This design was run with modified .lib files in place of the original ASAP7 PDK's. Gate delays, capacitances and power were changed (see the excerpt below), so these are not the results of the original ASAP7. The PDK's .lef, .gds and wire RC files are unchanged.

===== config.mk =====
export PLATFORM = asap7
export DESIGN_NAME = mux_share_arbiter_flat
export DESIGN_NICKNAME = d
export VERILOG_FILES = /design/src/rtl/mux_share_arbiter_pkg.sv /design/src/rtl/mux_share_arbiter_if.sv /design/src/rtl/mux_share_arbiter_rr_pick.sv /design/src/rtl/mux_share_arbiter.sv /design/src/flat_wrapper.sv
export SDC_FILE = /design/constraint.sdc
export NUM_CORES = 1
export LEC_CHECK = 0
export ABC_CLOCK_PERIOD_IN_PS = 330
export BC_NLDM_LIB_FILES = /design/modified/asap7sc7p5t_AO_RVT_FF_nldm_211120.lib /design/modified/asap7sc7p5t_INVBUF_RVT_FF_nldm_220122.lib /design/modified/asap7sc7p5t_OA_RVT_FF_nldm_211120.lib /design/modified/asap7sc7p5t_SIMPLE_RVT_FF_nldm_211120.lib /design/modified/asap7sc7p5t_SEQ_RVT_FF_nldm_220123.lib
export BUFFER_PORTS_ARGS = -buffer_cell BUFx2_ASAP7_75t_R
export CAP_MARGIN = 20
export CORE_MARGIN = 1.5
export CORE_UTILIZATION = 30
export CORNER = BC
export CTS_BUF_LIST = BUFx16f_ASAP7_75t_R
export CTS_CLUSTER_DIAMETER = 5
export DETAILED_ROUTE_END_ITERATION = 16
export GPL_TIMING_DRIVEN = 0
export SLEW_MARGIN = 20
export SYNTH_ARGS = -nofsm -noshare
export SYNTH_HDL_FRONTEND = slang
export SYNTH_SLANG_ARGS = --single-unit

===== constraint.sdc =====
# times in ps, capacitances in fF
create_clock -name clk -period 330 [get_ports clk]
set_clock_uncertainty 10 [all_clocks]
set_input_delay 49.5 -clock clk [delete_from_list [all_inputs] [get_ports clk]]
set_output_delay 49.5 -clock clk [all_outputs]
set_load 10 [all_outputs]

===== src/rtl/mux_share_arbiter_pkg.sv =====
// Shared definitions for the shared-mux round-robin arbiter.
package mux_share_arbiter_pkg;

    localparam int N_DEF        = 8;
    localparam int SELW_DEF     = 3;
    localparam int MAX_HOLD_DEF = 255;
    localparam int CW_DEF       = 8;

    typedef enum logic [0:0] {
        IDLE  = 1'b0,
        GRANT = 1'b1
    } state_t;

endpackage


===== src/rtl/mux_share_arbiter_if.sv =====
// Request/grant bundle between the requesters (master) and the arbiter (slave).
interface mux_share_arbiter_if
    import mux_share_arbiter_pkg::*;
#(
    parameter int N    = N_DEF,
    parameter int SELW = SELW_DEF
) ();
    logic [N-1:0]    req;
    logic [N-1:0]    din;
    logic [N-1:0]    gnt;
    logic [SELW-1:0] sel;
    logic            busy;
    logic            dout;
    logic            timeout;

    modport slave (
        input  req, din,
        output gnt, sel, busy, dout, timeout
    );

    modport master (
        output req, din,
        input  gnt, sel, busy, dout, timeout
    );
endinterface


===== src/rtl/mux_share_arbiter_rr_pick.sv =====
// Combinational round-robin picker: first set request after ptr, wrapping modulo N.
module mux_share_arbiter_rr_pick
    import mux_share_arbiter_pkg::*;
#(
    parameter int N    = N_DEF,
    parameter int SELW = SELW_DEF
) (
    input  logic [N-1:0]    req_i,
    input  logic [SELW-1:0] ptr_i,
    output logic            found_o,
    output logic [SELW-1:0] win_o
);
    logic [N-1:0]    rot_s;
    logic [SELW-1:0] off_s;
    logic            found_s;

    // Rotate so that bit 0 of rot_s is the requester just after ptr.
    always_comb begin
        rot_s = '0;
        for (int i = 0; i < N; i++) begin
            rot_s[i] = req_i[SELW'((int'(ptr_i) + 1 + i) % N)];
        end
    end

    // Priority-encode the rotated vector; lowest offset wins.
    always_comb begin
        found_s = 1'b0;
        off_s   = '0;
        for (int i = N - 1; i >= 0; i--) begin
            found_s = found_s | rot_s[i];
            off_s   = rot_s[i] ? SELW'(i) : off_s;
        end
    end

    // Un-rotate the offset back to an absolute requester index.
    assign win_o   = SELW'((int'(ptr_i) + 1 + int'(off_s)) % N);
    assign found_o = found_s;

endmodule


===== src/rtl/mux_share_arbiter.sv =====
// Round-robin owner of one shared 8:1 selection path with a hold-limit preemption.
module mux_share_arbiter
    import mux_share_arbiter_pkg::*;
#(
    parameter int N        = N_DEF,
    parameter int SELW     = SELW_DEF,
    parameter int MAX_HOLD = MAX_HOLD_DEF,
    parameter int CW       = CW_DEF
) (
    input logic                clk,
    input logic                rst,
    mux_share_arbiter_if.slave bus
);
    localparam logic [CW-1:0]   MAX_HOLD_C = CW'(MAX_HOLD);
    localparam logic [SELW-1:0] PTR_RST    = SELW'(N - 1);

    state_t          state_q, state_d;
    logic [N-1:0]    gnt_q, gnt_d;
    logic [SELW-1:0] sel_q, sel_d;
    logic [SELW-1:0] ptr_q, ptr_d;
    logic [CW-1:0]   cnt_q, cnt_d;
    logic            busy_q, busy_d;
    logic            timeout_q, timeout_d;

    logic            found_s;
    logic [SELW-1:0] win_s;
    logic            owner_req_s;
    logic            others_s;
    logic            limit_hit_s;

    mux_share_arbiter_rr_pick #(
        .N    (N),
        .SELW (SELW)
    ) u_rr_pick (
        .req_i   (bus.req),
        .ptr_i   (ptr_q),
        .found_o (found_s),
        .win_o   (win_s)
    );

    // Owner drop takes precedence over the limit, so limit only matters while owner still requests.
    assign owner_req_s = bus.req[sel_q];
    assign others_s    = |(bus.req & ~gnt_q);
    assign limit_hit_s = (MAX_HOLD != 0) && (cnt_q == MAX_HOLD_C) && others_s;

    // State and datapath registers, asynchronously cleared.
    always_ff @(posedge clk or posedge rst) begin
        if (rst) begin
            state_q   <= IDLE;
            gnt_q     <= '0;
            sel_q     <= '0;
            ptr_q     <= PTR_RST;
            cnt_q     <= '0;
            busy_q    <= 1'b0;
            timeout_q <= 1'b0;
        end else begin
            state_q   <= state_d;
            gnt_q     <= gnt_d;
            sel_q     <= sel_d;
            ptr_q     <= ptr_d;
            cnt_q     <= cnt_d;
            busy_q    <= busy_d;
            timeout_q <= timeout_d;
        end
    end

    // Next-state decision: every grant returns through IDLE (break-before-make).
    always_comb begin
        state_d = state_q;
        case (state_q)
            IDLE: begin
                if (found_s) begin
                    state_d = GRANT;
                end else begin
                    state_d = IDLE;
                end
            end
            GRANT: begin
                if (!owner_req_s || limit_hit_s) begin
                    state_d = IDLE;
                end else begin
                    state_d = GRANT;
                end
            end
            default: state_d = IDLE;
        endcase
    end

    // Next values of grant, select, pointer, hold counter and timeout pulse.
    always_comb begin
        gnt_d     = gnt_q;
        sel_d     = sel_q;
        ptr_d     = ptr_q;
        cnt_d     = cnt_q;
        timeout_d = 1'b0;
        case (state_q)
            IDLE: begin
                if (found_s) begin
                    gnt_d        = '0;
                    gnt_d[win_s] = 1'b1;
                    sel_d        = win_s;
                    ptr_d        = win_s;
                    cnt_d        = '0;
                end else begin
                    gnt_d = '0;
                end
            end
            GRANT: begin
                if (!owner_req_s) begin
                    gnt_d = '0;
                end else if (limit_hit_s) begin
                    gnt_d     = '0;
                    timeout_d = 1'b1;
                end else if (cnt_q != MAX_HOLD_C) begin
                    cnt_d = cnt_q + CW'(1);
                end else begin
                    cnt_d = cnt_q;
                end
            end
            default: begin
                gnt_d = '0;
            end
        endcase
        busy_d = |gnt_d;
    end

    assign bus.gnt     = gnt_q;
    assign bus.sel     = sel_q;
    assign bus.busy    = busy_q;
    assign bus.timeout = timeout_q;
    assign bus.dout    = busy_q ? bus.din[sel_q] : 1'b0;

endmodule


===== src/flat_wrapper.sv =====
// flat-port wrapper written by rule: the top's interface ports become plain ports
module mux_share_arbiter_flat import mux_share_arbiter_pkg::*;
#(
    parameter int N        = N_DEF,
    parameter int SELW     = SELW_DEF,
    parameter int MAX_HOLD = MAX_HOLD_DEF,
    parameter int CW       = CW_DEF
)
  (clk, rst, bus_req, bus_din, bus_gnt, bus_sel, bus_busy, bus_dout, bus_timeout);
  mux_share_arbiter_if #(.N(N), .SELW(SELW)) bus_i ();
  input logic clk;
  input logic rst;
  input wire logic [$bits(bus_i.req)-1:0] bus_req;
  input wire logic [$bits(bus_i.din)-1:0] bus_din;
  output wire logic [$bits(bus_i.gnt)-1:0] bus_gnt;
  output wire logic [$bits(bus_i.sel)-1:0] bus_sel;
  output wire logic [$bits(bus_i.busy)-1:0] bus_busy;
  output wire logic [$bits(bus_i.dout)-1:0] bus_dout;
  output wire logic [$bits(bus_i.timeout)-1:0] bus_timeout;
  assign bus_i.req = bus_req;
  assign bus_i.din = bus_din;
  assign bus_gnt = bus_i.gnt;
  assign bus_sel = bus_i.sel;
  assign bus_busy = bus_i.busy;
  assign bus_dout = bus_i.dout;
  assign bus_timeout = bus_i.timeout;
  mux_share_arbiter #(.N(N), .SELW(SELW), .MAX_HOLD(MAX_HOLD), .CW(CW)) u_core (.clk(clk), .rst(rst), .bus(bus_i));
endmodule

===== asap7_excerpts/config.mk =====
# From asap7/config.mk (excerpt)
# A value set with ?= is a default, which the design's own settings replace.
export DONT_USE_CELLS          = *x1p*_ASAP7* *xp*_ASAP7*
export DONT_USE_CELLS          += SDF* ICG*
export PLACE_DENSITY ?= 0.60
export MIN_ROUTING_LAYER       ?= M2
export MIN_CLK_ROUTING_LAYER   ?= M4
export MAX_ROUTING_LAYER       ?= M7

===== asap7_excerpts/tech.lef =====
# From asap7/lef/asap7_tech_1x_201209.lef (excerpt)
LAYER M1
  TYPE ROUTING ;
  DIRECTION VERTICAL ;
  PITCH 0.036 ;
  WIDTH 0.018 ;
END M1
LAYER M2
  TYPE ROUTING ;
  DIRECTION HORIZONTAL ;
  WIDTH 0.018 ;
  PITCH 0.045 0.036 ;
END M2
LAYER M3
  TYPE ROUTING ;
  DIRECTION VERTICAL ;
  PITCH 0.036 ;
  WIDTH 0.018 ;
END M3
LAYER M4
  TYPE ROUTING ;
  DIRECTION HORIZONTAL ;
  PITCH 0.048 ;
  WIDTH 0.024 ;
END M4
LAYER M5
  TYPE ROUTING ;
  DIRECTION VERTICAL ;
  PITCH 0.048 ;
  WIDTH 0.024 ;
END M5
LAYER M6
  TYPE ROUTING ;
  DIRECTION HORIZONTAL ;
  PITCH 0.064 ;
  WIDTH 0.032 ;
END M6
LAYER M7
  TYPE ROUTING ;
  DIRECTION VERTICAL ;
  PITCH 0.064 ;
  WIDTH 0.032 ;
  TYPE ROUTING ;
  DIRECTION VERTICAL ;
END M7
# From asap7/lef/asap7sc7p5t_28_R_1x_220121a.lef (excerpt)
SITE asap7sc7p5t
  CLASS CORE ;
  SIZE 0.054 BY 0.270 ;
END asap7sc7p5t

===== asap7_excerpts/setRC.tcl =====
# From asap7/setRC.tcl (excerpt)
# Resistance in kohm and capacitance in fF, per um of wire. Final timing uses extracted values instead.
set_layer_rc -layer M2 -resistance 4.62311E-02 -capacitance 1.84542E-01
set_layer_rc -layer M3 -resistance 3.63251E-02 -capacitance 1.53955E-01
set_layer_rc -layer M4 -resistance 2.03083E-02 -capacitance 1.89434E-01
set_layer_rc -layer M5 -resistance 1.93005E-02 -capacitance 1.71593E-01
set_layer_rc -layer M6 -resistance 1.18619E-02 -capacitance 1.76146E-01
set_layer_rc -layer M7 -resistance 1.25311E-02 -capacitance 1.47030E-01
set_wire_rc -signal -resistance 3.23151E-02 -capacitance 1.73323E-01
set_wire_rc -clock -resistance 5.13971E-02 -capacitance 1.44549E-01

===== asap7_excerpts/modified/cells.lib =====
/* modified .lib (not the original values) */
/* An excerpt, not the whole library; the values are the modified ones that the flow read. It holds,
   for a selection of cell families, the type with the most instances after synthesis of the first
   run. Some cells of the worst setup path after synthesis of the first run are included. Some of
   that path's arcs have their delay table, with only the index points near the path's slews and
   loads. Of an arc's conditions, only those that set its delay on the path are kept. Further tables
   are examples, with their first few index points only. Units and nominal conditions, the same in
   each file, are given once. Other cells, attributes and tables are omitted. */
/* /design/modified/asap7sc7p5t_AO_RVT_FF_nldm_211120.lib (modified) */
library (asap7sc7p5t_AO_RVT_FF_nldm_211120) {
  delay_model : table_lookup;
  capacitive_load_unit (1,ff);
  leakage_power_unit : "1pW";
  time_unit : "1ps";
  voltage_unit : "1V";
  nom_voltage : 0.77;
  lu_table_template (delay_template_7x7_x1) {
    variable_1 : input_net_transition;
    variable_2 : total_output_net_capacitance;
  }
  cell (AOI22x1_ASAP7_75t_R) {
    area : 0.1458;
    leakage_power () {
      value : 250.314;
    }
    pin (Y) {
      direction : output;
      function : "(!A1 * !B1) + (!A1 * !B2) + (!A2 * !B1) + (!A2 * !B2)";
      timing () {
        related_pin : "A1";
        timing_sense : negative_unate;
        timing_type : combinational;
        cell_rise (delay_template_7x7_x1) {
          index_1 ("5, 10");
          index_2 ("0.72, 1.44");
          values ( \
            "6.70215, 8.12513", \
            "7.84897, 9.26505" \
          );
        }
      }
    }
    pin (A1) {
      direction : input;
      capacitance : 1.103;
    }
    pin (A2) {
      direction : input;
      capacitance : 1.22816;
    }
    pin (B1) {
      direction : input;
      capacitance : 1.01493;
    }
    pin (B2) {
      direction : input;
      capacitance : 1.14868;
    }
  }
}
/* /design/modified/asap7sc7p5t_INVBUF_RVT_FF_nldm_220122.lib (modified) */
library (asap7sc7p5t_INVBUF_RVT_FF_nldm_211120) {
  lu_table_template (delay_template_7x7_x1) {
    variable_1 : input_net_transition;
    variable_2 : total_output_net_capacitance;
  }
  cell (BUFx2_ASAP7_75t_R) {
    area : 0.0729;
    leakage_power () {
      value : 126.989;
    }
    pin (Y) {
      direction : output;
      function : "A";
    }
    pin (A) {
      direction : input;
      capacitance : 0.582812;
    }
  }
  cell (BUFx6f_ASAP7_75t_R) {
    area : 0.1458;
    pin (Y) {
      direction : output;
      function : "A";
      timing () {
        related_pin : "A";
        timing_sense : positive_unate;
        timing_type : combinational;
        cell_fall (delay_template_7x7_x1) {
          index_1 ("20, 40");
          index_2 ("5.76, 11.52");
          values ( \
            "21.1591, 24.3301", \
            "26.4303, 29.7484" \
          );
        }
      }
    }
    pin (A) {
      direction : input;
      capacitance : 1.34649;
    }
  }
  cell (INVx1_ASAP7_75t_R) {
    area : 0.04374;
    leakage_power () {
      value : 37.1825;
    }
    pin (Y) {
      direction : output;
      function : "!A";
      timing () {
        related_pin : "A";
        timing_sense : negative_unate;
        timing_type : combinational;
        cell_fall (delay_template_7x7_x1) {
          index_1 ("10, 20, 40, 80");
          index_2 ("0.72, 1.44, 2.88");
          values ( \
            "7.38804, 9.92089, 14.2121", \
            "9.30175, 12.7003, 17.9486", \
            "11.6888, 16.2709, 23.3679", \
            "14.5076, 20.6562, 30.0263" \
          );
        }
      }
    }
    pin (A) {
      direction : input;
      capacitance : 0.478601;
    }
  }
}
/* /design/modified/asap7sc7p5t_OA_RVT_FF_nldm_211120.lib (modified) */
library (asap7sc7p5t_OA_RVT_FF_nldm_211120) {
  lu_table_template (delay_template_7x7_x1) {
    variable_1 : input_net_transition;
    variable_2 : total_output_net_capacitance;
  }
  power_lut_template (power_template_7x7_x1) {
    variable_1 : input_transition_time;
    variable_2 : total_output_net_capacitance;
  }
  cell (OA211x2_ASAP7_75t_R) {
    area : 0.11664;
    leakage_power () {
      value : 125.252;
    }
    pin (Y) {
      direction : output;
      function : "(A1 * B * C) + (A2 * B * C)";
      timing () {
        related_pin : "B";
        timing_sense : positive_unate;
        timing_type : combinational;
        when : "(A1 * !A2 * C)";
        cell_rise (delay_template_7x7_x1) {
          index_1 ("5, 10");
          index_2 ("1.44, 2.88");
          values ( \
            "25.1815, 28.8023", \
            "26.4659, 30.0857" \
          );
        }
      }
      internal_power () {
        related_pin : "C";
        when : "(!A1 * A2 * B)";
        rise_power (power_template_7x7_x1) {
          index_1 ("5, 10, 20");
          index_2 ("1.44, 2.88");
          values ( \
            "0.181403, 0.186145", \
            "0.179721, 0.184303", \
            "0.177633, 0.181504" \
          );
        }
      }
    }
    pin (A1) {
      direction : input;
      capacitance : 0.508696;
    }
    pin (A2) {
      direction : input;
      capacitance : 0.536194;
    }
    pin (B) {
      direction : input;
      capacitance : 0.410796;
    }
    pin (C) {
      direction : input;
      capacitance : 0.420425;
    }
  }
}
/* /design/modified/asap7sc7p5t_SIMPLE_RVT_FF_nldm_211120.lib (modified) */
library (asap7sc7p5t_SIMPLE_RVT_FF_nldm_250407) {
  lu_table_template (delay_template_7x7) {
    variable_1 : input_net_transition;
    variable_2 : total_output_net_capacitance;
  }
  power_lut_template (power_template_7x7) {
    variable_1 : input_transition_time;
    variable_2 : total_output_net_capacitance;
  }
  cell (AND2x2_ASAP7_75t_R) {
    area : 0.08748;
    cell_leakage_power : 108.754;
    leakage_power () {
      value : 108.754;
    }
    pin (Y) {
      direction : output;
      function : "(A * B)";
    }
    pin (A) {
      direction : input;
      capacitance : 0.441111;
    }
    pin (B) {
      direction : input;
      capacitance : 0.450069;
    }
  }
  cell (AND4x1_ASAP7_75t_R) {
    area : 0.10206;
    pin (Y) {
      direction : output;
      function : "(A * B * C * D)";
      timing () {
        related_pin : "C";
        timing_sense : positive_unate;
        timing_type : combinational;
        cell_rise (delay_template_7x7) {
          index_1 ("5, 10, 20");
          index_2 ("0.72, 1.44, 2.88");
          values ( \
            "14.435, 16.3974, 19.6909", \
            "14.9463, 16.9102, 20.197", \
            "15.9232, 17.8821, 21.1664" \
          );
        }
      }
    }
    pin (A) {
      direction : input;
      capacitance : 0.51292;
    }
    pin (B) {
      direction : input;
      capacitance : 0.47881;
    }
    pin (C) {
      direction : input;
      capacitance : 0.477447;
    }
    pin (D) {
      direction : input;
      capacitance : 0.491444;
    }
  }
  cell (FAx1_ASAP7_75t_R) {
    area : 0.20412;
    cell_leakage_power : 301.04;
    leakage_power () {
      value : 301.04;
    }
    pin (CON) {
      direction : output;
      function : "(!A * !B) + (!A * !CI) + (!B * !CI)";
    }
    pin (SN) {
      direction : output;
      function : "(A * B * !CI) + (A * !B * CI) + (!A * B * CI) + (!A * !B * !CI)";
      timing () {
        related_pin : "CI";
        timing_sense : non_unate;
        timing_type : combinational;
        cell_rise (delay_template_7x7) {
          index_1 ("5, 10");
          index_2 ("0.72, 1.44, 2.88, 5.76");
          values ( \
            "31.6236, 42.6571, 64.4526, 107.835", \
            "33.3521, 44.4616, 66.326, 109.769" \
          );
        }
      }
    }
    pin (A) {
      direction : input;
      capacitance : 1.73679;
    }
    pin (B) {
      direction : input;
      capacitance : 1.90568;
    }
    pin (CI) {
      direction : input;
      capacitance : 1.4036;
    }
  }
  cell (NAND2x1_ASAP7_75t_R) {
    area : 0.08748;
    cell_leakage_power : 94.1994;
    leakage_power () {
      value : 94.1994;
    }
    pin (Y) {
      direction : output;
      function : "(!A) + (!B)";
      timing () {
        related_pin : "A";
        timing_sense : negative_unate;
        timing_type : combinational;
        cell_rise (delay_template_7x7) {
          index_1 ("5, 10, 20");
          index_2 ("0.72, 1.44, 2.88");
          values ( \
            "5.19581, 6.53732, 9.14503", \
            "6.29397, 7.64349, 10.269", \
            "8.23718, 9.8429, 12.5719" \
          );
        }
      }
      internal_power () {
        related_pin : "B";
        rise_power (power_template_7x7) {
          index_1 ("5, 10, 20");
          index_2 ("0.72, 1.44");
          values ( \
            "0.3082, 0.336963", \
            "0.281097, 0.306051", \
            "0.271515, 0.286444" \
          );
        }
      }
    }
    pin (A) {
      direction : input;
      capacitance : 1.01424;
    }
    pin (B) {
      direction : input;
      capacitance : 1.01572;
    }
  }
  cell (NOR2x1_ASAP7_75t_R) {
    area : 0.08748;
    cell_leakage_power : 86.2411;
    leakage_power () {
      value : 86.2411;
    }
    pin (Y) {
      direction : output;
      function : "(!A * !B)";
      timing () {
        related_pin : "A";
        timing_sense : negative_unate;
        timing_type : combinational;
        cell_rise (delay_template_7x7) {
          index_1 ("5, 10, 20");
          index_2 ("0.72, 1.44");
          values ( \
            "6.17799, 7.89804", \
            "7.28769, 9.06264", \
            "8.71734, 10.8336" \
          );
        }
      }
    }
    pin (A) {
      direction : input;
      capacitance : 1.12212;
    }
    pin (B) {
      direction : input;
      capacitance : 1.13732;
    }
  }
  cell (OR3x1_ASAP7_75t_R) {
    area : 0.08748;
    cell_leakage_power : 77.9032;
    leakage_power () {
      value : 77.9032;
    }
    pin (Y) {
      direction : output;
      function : "(A) + (B) + (C)";
      timing () {
        related_pin : "A";
        timing_sense : positive_unate;
        timing_type : combinational;
        cell_rise (delay_template_7x7) {
          index_1 ("5, 10, 20");
          index_2 ("1.44, 2.88");
          values ( \
            "10.4975, 13.8902", \
            "11.7236, 15.1229", \
            "13.4213, 16.8671" \
          );
        }
      }
    }
    pin (A) {
      direction : input;
      capacitance : 0.496808;
    }
    pin (B) {
      direction : input;
      capacitance : 0.466022;
    }
    pin (C) {
      direction : input;
      capacitance : 0.491164;
    }
  }
  cell (TIEHIx1_ASAP7_75t_R) {
    area : 0.04374;
    cell_leakage_power : 1.09835;
    leakage_power () {
      value : 1.09835;
    }
    pin (H) {
      direction : output;
      function : "1";
    }
  }
  cell (XNOR2x2_ASAP7_75t_R) {
    area : 0.16038;
    cell_leakage_power : 189.869;
    leakage_power () {
      value : 189.869;
    }
    pin (Y) {
      direction : output;
      function : "(A * B) + (!A * !B)";
      timing () {
        related_pin : "A";
        timing_sense : non_unate;
        timing_type : combinational;
        cell_rise (delay_template_7x7) {
          index_1 ("5, 10, 20");
          index_2 ("1.44, 2.88");
          values ( \
            "16.7956, 18.6322", \
            "17.7315, 19.5724", \
            "19.3694, 21.2081" \
          );
        }
      }
    }
    pin (A) {
      direction : input;
      capacitance : 0.887437;
    }
    pin (B) {
      direction : input;
      capacitance : 0.831759;
    }
  }
}
/* /design/modified/asap7sc7p5t_SEQ_RVT_FF_nldm_220123.lib (modified) */
library (asap7sc7p5t_SEQ_RVT_FF_nldm_220123) {
  lu_table_template (delay_template_7x7) {
    variable_1 : input_net_transition;
    variable_2 : total_output_net_capacitance;
  }
  power_lut_template (passive_power_template_7x1) {
    variable_1 : input_transition_time;
  }
  cell (DFFASRHQNx1_ASAP7_75t_R) {
    area : 0.37908;
    leakage_power () {
      value : 204.018;
    }
    pin (QN) {
      direction : output;
      function : "IQN";
      timing () {
        related_pin : "CLK";
        timing_sense : non_unate;
        timing_type : rising_edge;
        cell_fall (delay_template_7x7) {
          index_1 ("5, 10");
          index_2 ("2.88, 5.76");
          values ( \
            "44.4188, 53.5704", \
            "45.8798, 55.0287" \
          );
        }
      }
    }
    pin (CLK) {
      direction : input;
      capacitance : 0.477994;
      internal_power () {
        when : "(!D * !RESETN * !SETN * !QN)";
        rise_power (passive_power_template_7x1) {
          index_1 ("5, 10");
          values ( \
            "0.351225, 0.346143" \
          );
        }
      }
    }
    pin (D) {
      direction : input;
      capacitance : 0.592258;
    }
    pin (RESETN) {
      direction : input;
      capacitance : 0.762764;
    }
    pin (SETN) {
      direction : input;
      capacitance : 1.10624;
    }
    ff (IQN,IQNN) {
      clear : "!SETN";
      clocked_on : "CLK";
      next_state : "!D";
      preset : "!RESETN";
    }
  }
}

# results with the modified .lib
The excerpt's cells in the synthesized netlist of the first run
- cells by type (cell type ; number ; total area (um^2)):
    INVx1 ; 34 ; 1.487
    DFFASRHQNx1 ; 25 ; 9.477
    NAND2x1 ; 25 ; 2.187
    OA211x2 ; 23 ; 2.683
    AND2x2 ; 13 ; 1.137
    OR3x1 ; 12 ; 1.050
    XNOR2x2 ; 7 ; 1.123
    NOR2x1 ; 6 ; 0.525
    BUFx2 ; 6 ; 0.437
    AOI22x1 ; 5 ; 0.729
    AND4x1 ; 3 ; 0.306
    BUFx6f ; 2 ; 0.292
    FAx1 ; 1 ; 0.204
    TIEHIx1 ; 1 ; 0.044
    types not in the excerpt (17) ; 90 ; 10.527
    all cells ; 253 ; 32.207

Cell delays on the worst setup path before layout of the first run
OpenSTA, ideal clock, no wires.
- kind: register to register
- launch clock arrival: 0.0 ps
- arcs (cell type ; timing arc ; transitions ; input transition (ps) ; fanout ; load capacitance (fF) ; arc delay (ps)):
    DFFASRHQNx1 ; CLK -> QN ; rise -> fall ; 0.0 ; 5 ; 4.59 ; 48.4
    BUFx6f ; A -> Y ; fall -> fall ; 33.2 ; 10 ; 8.08 ; 26.0
    NAND2x1 ; A -> Y ; fall -> rise ; 13.0 ; 2 ; 1.01 ; 7.5
    OA211x2 ; B -> Y ; rise -> rise ; 8.4 ; 3 ; 2.47 ; 28.7
    OR3x1 ; A -> Y ; rise -> rise ; 17.3 ; 3 ; 1.93 ; 14.1
    AND4x1 ; C -> Y ; rise -> rise ; 12.1 ; 3 ; 2.36 ; 19.2
    INVx1 ; A -> Y ; rise -> fall ; 13.6 ; 1 ; 0.54 ; 7.3
    OA211x2 ; A2 -> Y ; fall -> fall ; 8.1 ; 1 ; 0.43 ; 26.6
    OR2x2 ; B -> Y ; fall -> fall ; 11.0 ; 1 ; 0.58 ; 14.4
    BUFx2 ; A -> Y ; fall -> fall ; 5.2 ; 1 ; 1.40 ; 15.7
    FAx1 ; CI -> SN ; fall -> rise ; 8.1 ; 3 ; 1.92 ; 51.0
    INVx1 ; A -> Y ; rise -> fall ; 56.5 ; 3 ; 2.40 ; 23.4
    OR2x2 ; A -> Y ; fall -> fall ; 29.6 ; 2 ; 2.20 ; 20.0
    OAI22x1 ; B2 -> Y ; fall -> rise ; 9.0 ; 1 ; 0.59 ; 12.5
- data arrival time: 314.8 ps
- required time: 304.4 ps
- path slack: -10.5 ps

# results with the modified .lib
==> flow_summary.yaml, run 1 <==
cts:
  htree_levels: 1
  clock-sinks: 25
  path_clk_slew_ps: 10
  clockBufferDepth: 2
  cts-root-buf: "BUFx16f"
  clock_latency_ps: 34
  cts_made_buffers: 3
  cts_tree: "built"
sta:
  max_freq_mhz: 2988
  holdWs_ps: 25.96
  relSlewSlack: 0.4070
  timing.final.crit_share: 1.014
  finalMaxSlewViolations: 0
  hold_violations: 0
  setup_viol: 4
  fin_ws_ps: -4.662
  tightest_slew_ps: 189.7
  rsz0062_at_grt: "true"
  fin_crit_ps: 334.7
critical_path:
  rrSetupSlack_ps: -5
  end_kind: "register"
  reg2reg_depth: 13
  required_ps: 339
  reg2reg_from: "u_core.ptr_q[1]$_DFFE_PP1P_"
  critPathMaxStageDelay_ps: 58
  cp-start-kind: "register"
  critical_path_arrival_ps: 344
  cp_cell_sequence: "BUFx3 > NAND2x1 > OA21x2 > AOI211x1 > OR4x1 > NAND2x1 > AO21x1 > AND4x1 > INVx2 > FAx1 > INVx1 > OR2x2 > OAI22x1"
  path_common_cell: "NAND2x1"
  crit_slowest_cell: "DFFASRHQNx1"
  crit_fanout: 7
  crit_type: "reg2reg"
  worst_r2r_endpoint: "u_core.bus.gnt[2]$_DFF_PP0_"
route:
  num_vias: 2667
  viasPerCell: 6.718
  wl_per_cell_um: 1.864
  dr.pass1.iters: 2
  drc: 0
  drt_wl_total_um: 740
  drt_iter0_markers: 52
  ant_nets: 0
placement:
  dp_hpwl_um: 587.4
  gp_congestion: 0.5398
  dp_cells: 382
  dpl_cell_area_sq_um: 37.70
  io_buffer_count: 31
floorplanning:
  dieArea_sq_um: 178.5
  initial_utilization: 0.3126
  row_count: 37
  pin_count: 32
  die_h_um: 13.36
  coreArea_sq_um: 103.0
  dieWidth_um: 13.36
yosys:
  netlist_area_sq_um: 32.21
  ys_seq_area_frac: 0.2943
  ys_types: 31
  synth-seq-cells: 25
  async_flop_share: 1.000
  synth.avg_cell_area_sq_um: 0.1273
  syn_inst: 253
  yosysWarningCount: 1
  synthFlopType: "DFFASRHQNx1"
worst_hold_path:
  min_to: "u_core.cnt_q[7]$_DFFE_PP0P_"
  hp-class: "reg2reg"
  hold_start: "u_core.cnt_q[7]$_DFFE_PP0P_"
  min_path_cells: 1
run_status:
  status: "finished, violations left"
  violations: "negative setup slack"
grt:
  grt_usage: 0.05028
  grt_max_degree: 26
  grt_pass1_vias: 2442
  overflow: 0
  grt_pass1_wl_mm: 1.215
run:
  maxCapViolCount: 0
finish:
  drive_gt1_frac: 0.4025
  syn_to_final_growth_pct: 23.68
  register_area_sq_um: 9.477
  multiInputGateArea_sq_um: 20.08
  fillCellCount: 535
  final_cells: 397
  final_common_cell: "BUFx2"
  fin_area_sq_um: 39.83
  final_cell_mix: "35 x BUFx2, 33 x INVx1, 25 x DFFASRHQNx1, 25 x TIEHIx1, 24 x NAND2x1"
  antenna_cells: 0
  final_nets: 343
  fin_util: 0.3866
[final cells by class]
class | instances | area share
buffer | 11 | 0.02745
clock buffer | 3 | 0.02416
clock inverter | 1 | 0.001098
inverter | 36 | 0.04100
multi-input combinational | 179 | 0.5040
sequential | 25 | 0.2379
tap | 74 | 0.05417
tie | 25 | 0.02745
timing repair buffer | 43 | 0.08272
[through the flow]
stage	setup slack, ps	TNS (ps)
finish	-4.662	-13.01
global route	-18.53	-124.3
CTS	-1.806	-1.806
detailed placement	-34.58	-205.4
global placement	-29.81	-175.4
floorplan	-8.216	-25.87
[state kept, by name, indices dropped and copies added (netlist names)]
| signal | flops |
|---|---|
| u_core.bus.gnt | 8 |
| u_core.cnt_q | 8 |
| u_core.bus.sel | 3 |
| u_core.ptr_q | 3 |
| u_core.bus.busy | 1 |
| u_core.bus.timeout | 1 |
| u_core.state_q | 1 |
[cell families after synthesis]
group                    after synthesis  share of synthesized area
AND/OR/NAND/NOR                       90                     0.2594
AO/OA/AOI/OAI                         78                     0.3056
buffers and inverters                 48                    0.08330
flip-flops                            25                     0.2943
XOR/XNOR                              10                    0.04980
adder cells (fa/ha/maj)                1                   0.006338
other                                  1                   0.001358
[metal layers]
layer  vias up  GRT usage  routed length [um]
M7           -          0                   0
M6           0          0                   0
M5           0    0.01185                  24
M4          26   0.007098                  37
M3         124     0.1075                 387
M2        1511     0.1153                 290
M1        1006          -                   -
[worst max-delay path, delay by kind of cell, from the launching register on]
| family | cells | cell delay, ps |
|---|---|---|
| adders and majority gates | 1 | 43 |
| AOI/OAI and AO/OA | 4 | 68 |
| buffers and inverters | 3 | 60 |
| DFF | 1 | 58 |
| and+or+nand+nor | 5 | 76 |
[synthesized netlist by cell type (4+ instances only)]
cell type	n	share of area
INVx1	34	0.046
DFFASRHQNx1	25	0.29
NAND2x1	25	0.068
OA211x2	23	0.083
AND2x2	13	0.035
OR3x1	12	0.033
OA21x2	11	0.035
AND3x1	10	0.027
OAI22x1	9	0.041
OR2x2	8	0.022
OR4x1	8	0.025
OAI21x1	7	0.025
XNOR2x2	7	0.035
BUFx2	6	0.014
NOR2x1	6	0.016
AO21x1	5	0.014
AOI22x1	5	0.023
AO221x1	4	0.018
AO22x1	4	0.016
AOI211x1	4	0.022
AOI21x1	4	0.014
BUFx3	4	0.011
NOR3x1	4	0.020
[what timing repair did]
item | in CTS | in global routing
setup buffers | 10 | 1
pin swaps | 20 | 4
endpoints found under the setup margin | 10 | 10
endpoints found under the hold margin | 0 | 0
hold buffers | 0 | 0
cloned | 2 | 0
gates resized for setup | 7 | 0
[worst max-delay path by stage]
| stage | from | to | slack [ps] |
|---|---|---|---|
| 2_1_floorplan | u_core.ptr_q[1]$_DFFE_PP1P_ | u_core.bus.gnt[2]$_DFF_PP0_ | -8 |
| 3_3_place_gp | u_core.ptr_q[0]$_DFFE_PP1P_ | u_core.bus.gnt[2]$_DFF_PP0_ | -30 |
| 3_5_place_dp | u_core.ptr_q[0]$_DFFE_PP1P_ | u_core.bus.gnt[2]$_DFF_PP0_ | -35 |
| 4_1_cts | u_core.ptr_q[1]$_DFFE_PP1P_ | u_core.bus.gnt[2]$_DFF_PP0_ | -2 |
| 5_1_grt | u_core.ptr_q[1]$_DFFE_PP1P_ | u_core.bus.gnt[2]$_DFF_PP0_ | -19 |
| 6_report | u_core.ptr_q[1]$_DFFE_PP1P_ | u_core.bus.gnt[2]$_DFF_PP0_ | -5 |
Power of run 1 is left out: the tool's default activity adds up to more than one toggle a clock period on the data nets, which glitch-free logic cannot reach.
==> inputs of run 2 (changes only) <==
--- a/config.mk
+++ b/config.mk
@@ -9,6 +9,8 @@
 export BC_NLDM_LIB_FILES = /design/modified/asap7sc7p5t_AO_RVT_FF_nldm_211120.lib /design/modified/asap7sc7p5t_INVBUF_RVT_FF_nldm_220122.lib /design/modified/asap7sc7p5t_OA_RVT_FF_nldm_211120.lib /design/modified/asap7sc7p5t_SIMPLE_RVT_FF_nldm_211120.lib /design/modified/asap7sc7p5t_SEQ_RVT_FF_nldm_220123.lib
 export BUFFER_PORTS_ARGS = -buffer_cell BUFx2_ASAP7_75t_R
 export CAP_MARGIN = 20
+export CELL_PAD_IN_SITES_DETAIL_PLACEMENT = 2
+export CELL_PAD_IN_SITES_GLOBAL_PLACEMENT = 2
 export CORE_MARGIN = 1.5
 export CORE_UTILIZATION = 30
 export CORNER = BC
@@ -16,6 +18,7 @@
 export CTS_CLUSTER_DIAMETER = 5
 export DETAILED_ROUTE_END_ITERATION = 16
 export GPL_TIMING_DRIVEN = 0
+export PLACE_DENSITY_LB_ADDON = 0.1
 export SLEW_MARGIN = 20
 export SYNTH_ARGS = -nofsm -noshare
 export SYNTH_HDL_FRONTEND = slang
# results with the modified .lib
==> run 2 against run 1 <==
  * Setup slack worse by 3.8 ps
  * Highest routed layer unchanged
  * Sequential share of layout area down 0.67 points
  * The flow still finishes with violations (negative setup slack)
  * Die area unchanged
  * First-iteration DRC count up 35%
  * Critical path type unchanged
  * Cell count up 2.8%
  * Via count down 1.0%
  * Hold slack worse by 1.0 ps
==> flow_summary.yaml, run 2 (same netlist as run 1, synthesis figures left out) <==
sta:
  max_freq_mhz: 2955
  finalMaxSlewViolations: 0
  fin_setup_tns_ps: -41.39
  setup_viol: 8
  hold_violations: 0
  fin_crit_ps: 338.4
  tightest_slew_ps: 195.5
  fin_ws_ps: -8.447
  relSlewSlack: 0.3892
  rsz0062_at_grt: "true"
  timing.final.crit_share: 1.026
critical_path:
  rrSetupSlack_ps: -8
  worst_r2r_endpoint: "u_core.bus.gnt[1]$_DFF_PP0_"
  reg2reg_depth: 14
  crit_type: "reg2reg"
  crit_fanout: 7
  critical_path_arrival_ps: 348
  end_kind: "register"
  reg2reg_from: "u_core.ptr_q[1]$_DFFE_PP1P_"
  cp-start-kind: "register"
  required_ps: 340
finish:
  register_area_sq_um: 9.477
  syn_to_final_growth_pct: 27.25
  fin_util: 0.3978
  final_nets: 354
  fin_area_sq_um: 40.98
  drive_gt1_frac: 0.4311
  fillCellCount: 687
  antenna_cells: 0
  final_cell_mix: "36 x BUFx2, 32 x INVx1, 25 x BUFx3, 25 x DFFASRHQNx1, 25 x TIEHIx1"
  final_common_cell: "BUFx2"
  multiInputGateArea_sq_um: 20.19
floorplanning:
  row_count: 37
  pin_count: 32
  dieArea_sq_um: 178.5
  dieWidth_um: 13.36
  coreArea_sq_um: 103.0
  initial_utilization: 0.3126
  die_h_um: 13.36
route:
  m3_length_um: 418
  ant_nets: 0
  drt_iter0_markers: 70
  drc: 0
  drt-m2-wl_um: 395
  viasPerCell: 6.471
  wl_per_cell_um: 2.120
  drt_wl_total_um: 865
  wl_m4_um: 36
  dr.pass1.iters: 4
  num_vias: 2640
grt:
  overflow: 0
  grt_pass1_vias: 2572
  grt_max_degree: 26
  grt_pass1_wl_mm: 1.373
  grt_usage: 0.05879
worst_hold_path:
  hold_start: "u_core.cnt_q[7]$_DFFE_PP0P_"
  min_to: "u_core.cnt_q[7]$_DFFE_PP0P_"
  hp-class: "reg2reg"
  min_path_cells: 1
cts:
  clock_latency_ps: 34
  htree_levels: 1
  clockBufferDepth: 2
  cts_made_buffers: 3
  cts-root-buf: "BUFx16f"
  cts_tree: "built"
  path_clk_slew_ps: 10
  clock-sinks: 25
run:
  maxCapViolCount: 0
run_status:
  violations: "negative setup slack"
  status: "finished, violations left"
placement:
  dp_slack_ps: -39.12
  dpl_cell_area_sq_um: 37.70
  dp_hpwl_um: 676.2
  gp_congestion: 0.5302
  io_buffer_count: 31
[run 2: final cells by class]
type	count	share of cell area
buffer	11	0.02775
clock buffer	3	0.02348
clock inverter	1	0.001779
inverter	36	0.03984
multi-input combinational	179	0.4927
sequential	25	0.2312
tap	74	0.05265
tie	25	0.02668
timing repair buffer	54	0.1039
[run 2: worst max path at each step]
| stage | from | to | slack (ps) | depth (start not counted) |
|---|---|---|---|---|
| final | u_core.ptr_q[1]$_DFFE_PP1P_ | u_core.bus.gnt[1]$_DFF_PP0_ | -8 | 14 |
| after global routing | u_core.ptr_q[1]$_DFFE_PP1P_ | u_core.bus.gnt[3]$_DFF_PP0_ | -20 | 13 |
| after CTS | u_core.ptr_q[1]$_DFFE_PP1P_ | u_core.bus.gnt[3]$_DFF_PP0_ | -8 | 13 |
| after floorplan | u_core.ptr_q[1]$_DFFE_PP1P_ | u_core.bus.gnt[2]$_DFF_PP0_ | -8 | 13 |
| after detailed placement | u_core.ptr_q[0]$_DFFE_PP1P_ | u_core.bus.gnt[3]$_DFF_PP0_ | -39 | 12 |
| after global placement | u_core.ptr_q[0]$_DFFE_PP1P_ | u_core.bus.gnt[3]$_DFF_PP0_ | -44 | 12 |
[run 2: critical path, cell delays in order (launching register included)]
cell and delay, ps:
DFFASRHQNx1 59, BUFx6f 27, NAND2x1 5, OA211x2 36, OR3x1 21, BUFx3 17
AOI22x1 10, NOR2x1 7, AO21x1 11, AND4x1 8, INVx2 7, FAx1 47
BUFx3 27, OR2x2 17, OAI22x1 13
[run 2: stage by stage]
step / std cells / hold slack, ps
floorplan: 277 / 22.73
global placement: 382 / 24.56
detailed placement: 382 / 24.97
CTS: 402 / 25.23
global route: 408 / 26.68
finish: 408 / 24.93
[run 2: repair_timing]
| item | in CTS | in global routing |
|---|---|---|
| setup buffers | 15 | 6 |
| resized for setup | 8 | 1 |
| cloned | 2 | 0 |
| hold buffers | 0 | 0 |
| pin swaps | 22 | 5 |
| endpoints found under the setup margin | 10 | 14 |
[run 2: metal layers]
metal,vias to the layer above,track usage,part of all wire
M1,1028,-,-
M2,1519,0.1502,0.46
M3,79,0.1154,0.48
M4,14,0.009982,0.042
M5,0,0.008432,0.017
M6,0,0,0
M7,-,0,0
Power of run 2 is left out for the same reason.
==> inputs of run 3 (changes only) <==
--- a/config.mk
+++ b/config.mk
@@ -11,6 +11,7 @@
 export CAP_MARGIN = 20
 export CELL_PAD_IN_SITES_DETAIL_PLACEMENT = 2
 export CELL_PAD_IN_SITES_GLOBAL_PLACEMENT = 2
+export CORE_ASPECT_RATIO = 1.1
 export CORE_MARGIN = 1.5
 export CORE_UTILIZATION = 30
 export CORNER = BC
# results with the modified .lib
==> run 3 against run 2 <==
  * Die area about the same
  * Sequential share of layout area up 0.50 points
  * Core utilization down 1.0 points
  * The flow still finishes with violations (negative setup slack)
  * Setup slack better by 3.2 ps
  * Critical path depth down 1
==> flow_summary.yaml, run 3 (same netlist as run 1, synthesis figures left out) <==
finish:
  drive_gt1_frac: 0.4074
  final_nets: 344
  final_cell_mix: "35 x BUFx2, 32 x INVx1, 25 x DFFASRHQNx1, 25 x TIEHIx1, 24 x NAND2x1"
  syn_to_final_growth_pct: 24.58
  fin_util: 0.3877
  final_common_cell: "BUFx2"
  antenna_cells: 0
route:
  wl_per_cell_um: 2.100
  ant_nets: 0
  drc: 0
  drt_wl_total_um: 844
  num_vias: 2578
  drt_iter0_markers: 54
  dr.pass1.iters: 2
  viasPerCell: 6.413
critical_path:
  crit_fanout: 6
  required_ps: 340
  cp_cell_sequence: "BUFx3 > NAND2x1 > OA21x2 > AOI211x1 > OR4x1 > NAND2x1 > AO21x1 > AND4x1 > INVx2 > FAx1 > BUFx3 > OR2x2 > OAI22x1"
  cp-start-kind: "register"
  critPathMaxStageDelay_ps: 56
  crit_type: "reg2reg"
  path_buf_inv: 3
  end_kind: "register"
  crit_slowest_cell: "DFFASRHQNx1"
  critical_path_arrival_ps: 345
  crit_family: "simple AND/OR/NAND/NOR gates"
cts:
  cts-root-buf: "BUFx16f"
  cts_tree: "built"
  path_clk_slew_ps: 10
  clock-sinks: 25
  clock_latency_ps: 35
  htree_levels: 1
  clockBufferDepth: 2
  cts_made_buffers: 3
floorplanning:
  die_h_um: 13.87
  pin_count: 32
  dieWidth_um: 12.88
  dieArea_sq_um: 178.6
  row_count: 39
  coreArea_sq_um: 103.5
  initial_utilization: 0.3112
grt:
  grt_pass1_vias: 2620
  overflow: 0
  grt_pass1_wl_mm: 1.342
  grt_usage: 0.05821
  grt_max_degree: 26
placement:
  io_buffer_count: 31
  dp_hpwl_um: 671.5
  gp_congestion: 0.5451
sta:
  tightest_slew_ps: 194.6
  relSlewSlack: 0.3920
  finalMaxSlewViolations: 0
  setup_viol: 7
  max_freq_mhz: 2983
  rsz0062_at_grt: "true"
  fin_crit_ps: 335.3
  hold_violations: 0
  timing.final.crit_share: 1.016
  fin_ws_ps: -5.257
run_status:
  violations: "negative setup slack"
  status: "finished, violations left"
run:
  maxCapViolCount: 0
worst_hold_path:
  hp-class: "reg2reg"
==> run 3: cell types whose count changed in the layout (fill, tap and decap cells not counted), sizes merged <==
cell | previous run | this run
BUF | 68 | 58
==> run 3: metal layers <==
layer | vias up | track usage | wire, um
M3 | 87 | 0.1304 | 450
M2 | 1458 | 0.1248 | 338
M1 | 1008 | - | -
M7 | - | 0 | 0
M5 | 0 | 0.01831 | 29
M4 | 25 | 0.005570 | 26
M6 | 0 | 0 | 0
==> run 3: final timing paths <==
check / from / end / slack (ps) / depth (start not counted)
max: u_core.ptr_q[1]$_DFFE_PP1P_ / u_core.bus.gnt[1]$_DFF_PP0_ / -5 / 13
min: u_core.cnt_q[7]$_DFFE_PP0P_ / u_core.cnt_q[7]$_DFFE_PP0P_ / 25 / 1
max reg2reg: u_core.ptr_q[1]$_DFFE_PP1P_ / u_core.bus.gnt[1]$_DFF_PP0_ / -5 / 13
min reg2reg: u_core.cnt_q[7]$_DFFE_PP0P_ / u_core.cnt_q[7]$_DFFE_PP0P_ / 25 / 1
max in group asynchronous: rst / u_core.ptr_q[2]$_DFFE_PP1P_ / 188 / 2
min in group asynchronous: rst / u_core.cnt_q[0]$_DFFE_PP0P_ / 59 / 2
==> run 3: timing repair <==
item | CTS | global route
endpoints found under the setup margin | 10 | 10
gates resized for setup | 6 | 0
gates cloned | 1 | 0
pin swaps | 8 | 3
hold buffers | 0 | 0
setup buffers | 12 | 0
endpoints found under the hold margin | 0 | 0
==> run 3: final cells by class <==
cell class / count / area (sq um)
Inverter: 36 / 1.633
Tie cell: 25 / 1.094
Fill cell: 659 / 63.36
Multi-Input combinational cell: 179 / 20.08
Buffer: 11 / 1.079
Clock inverter: 1 / 0.07290
Clock buffer: 3 / 0.9623
Timing Repair Buffer: 44 / 3.455
Sequential cell: 25 / 9.477
Tap cell: 78 / 2.274
==> run 3: per-stage QoR <==
step	setup TNS (ps)	std cells	setup slack, ps	area [sq um]	hold slack, ps
2_1_floorplan	-25.87	277	-8.216	33.29	22.73
5_1_grt	-136.2	402	-17.80	40.12	27.25
6_report	-26.53	402	-5.257	40.12	25.31
4_1_cts	-23.06	402	-4.735	40.12	25.53
3_3_place_gp	-252.6	386	-38.25	37.82	25.12
3_5_place_dp	-274.1	386	-40.92	37.82	25.29
Power of run 3 is left out for the same reason.
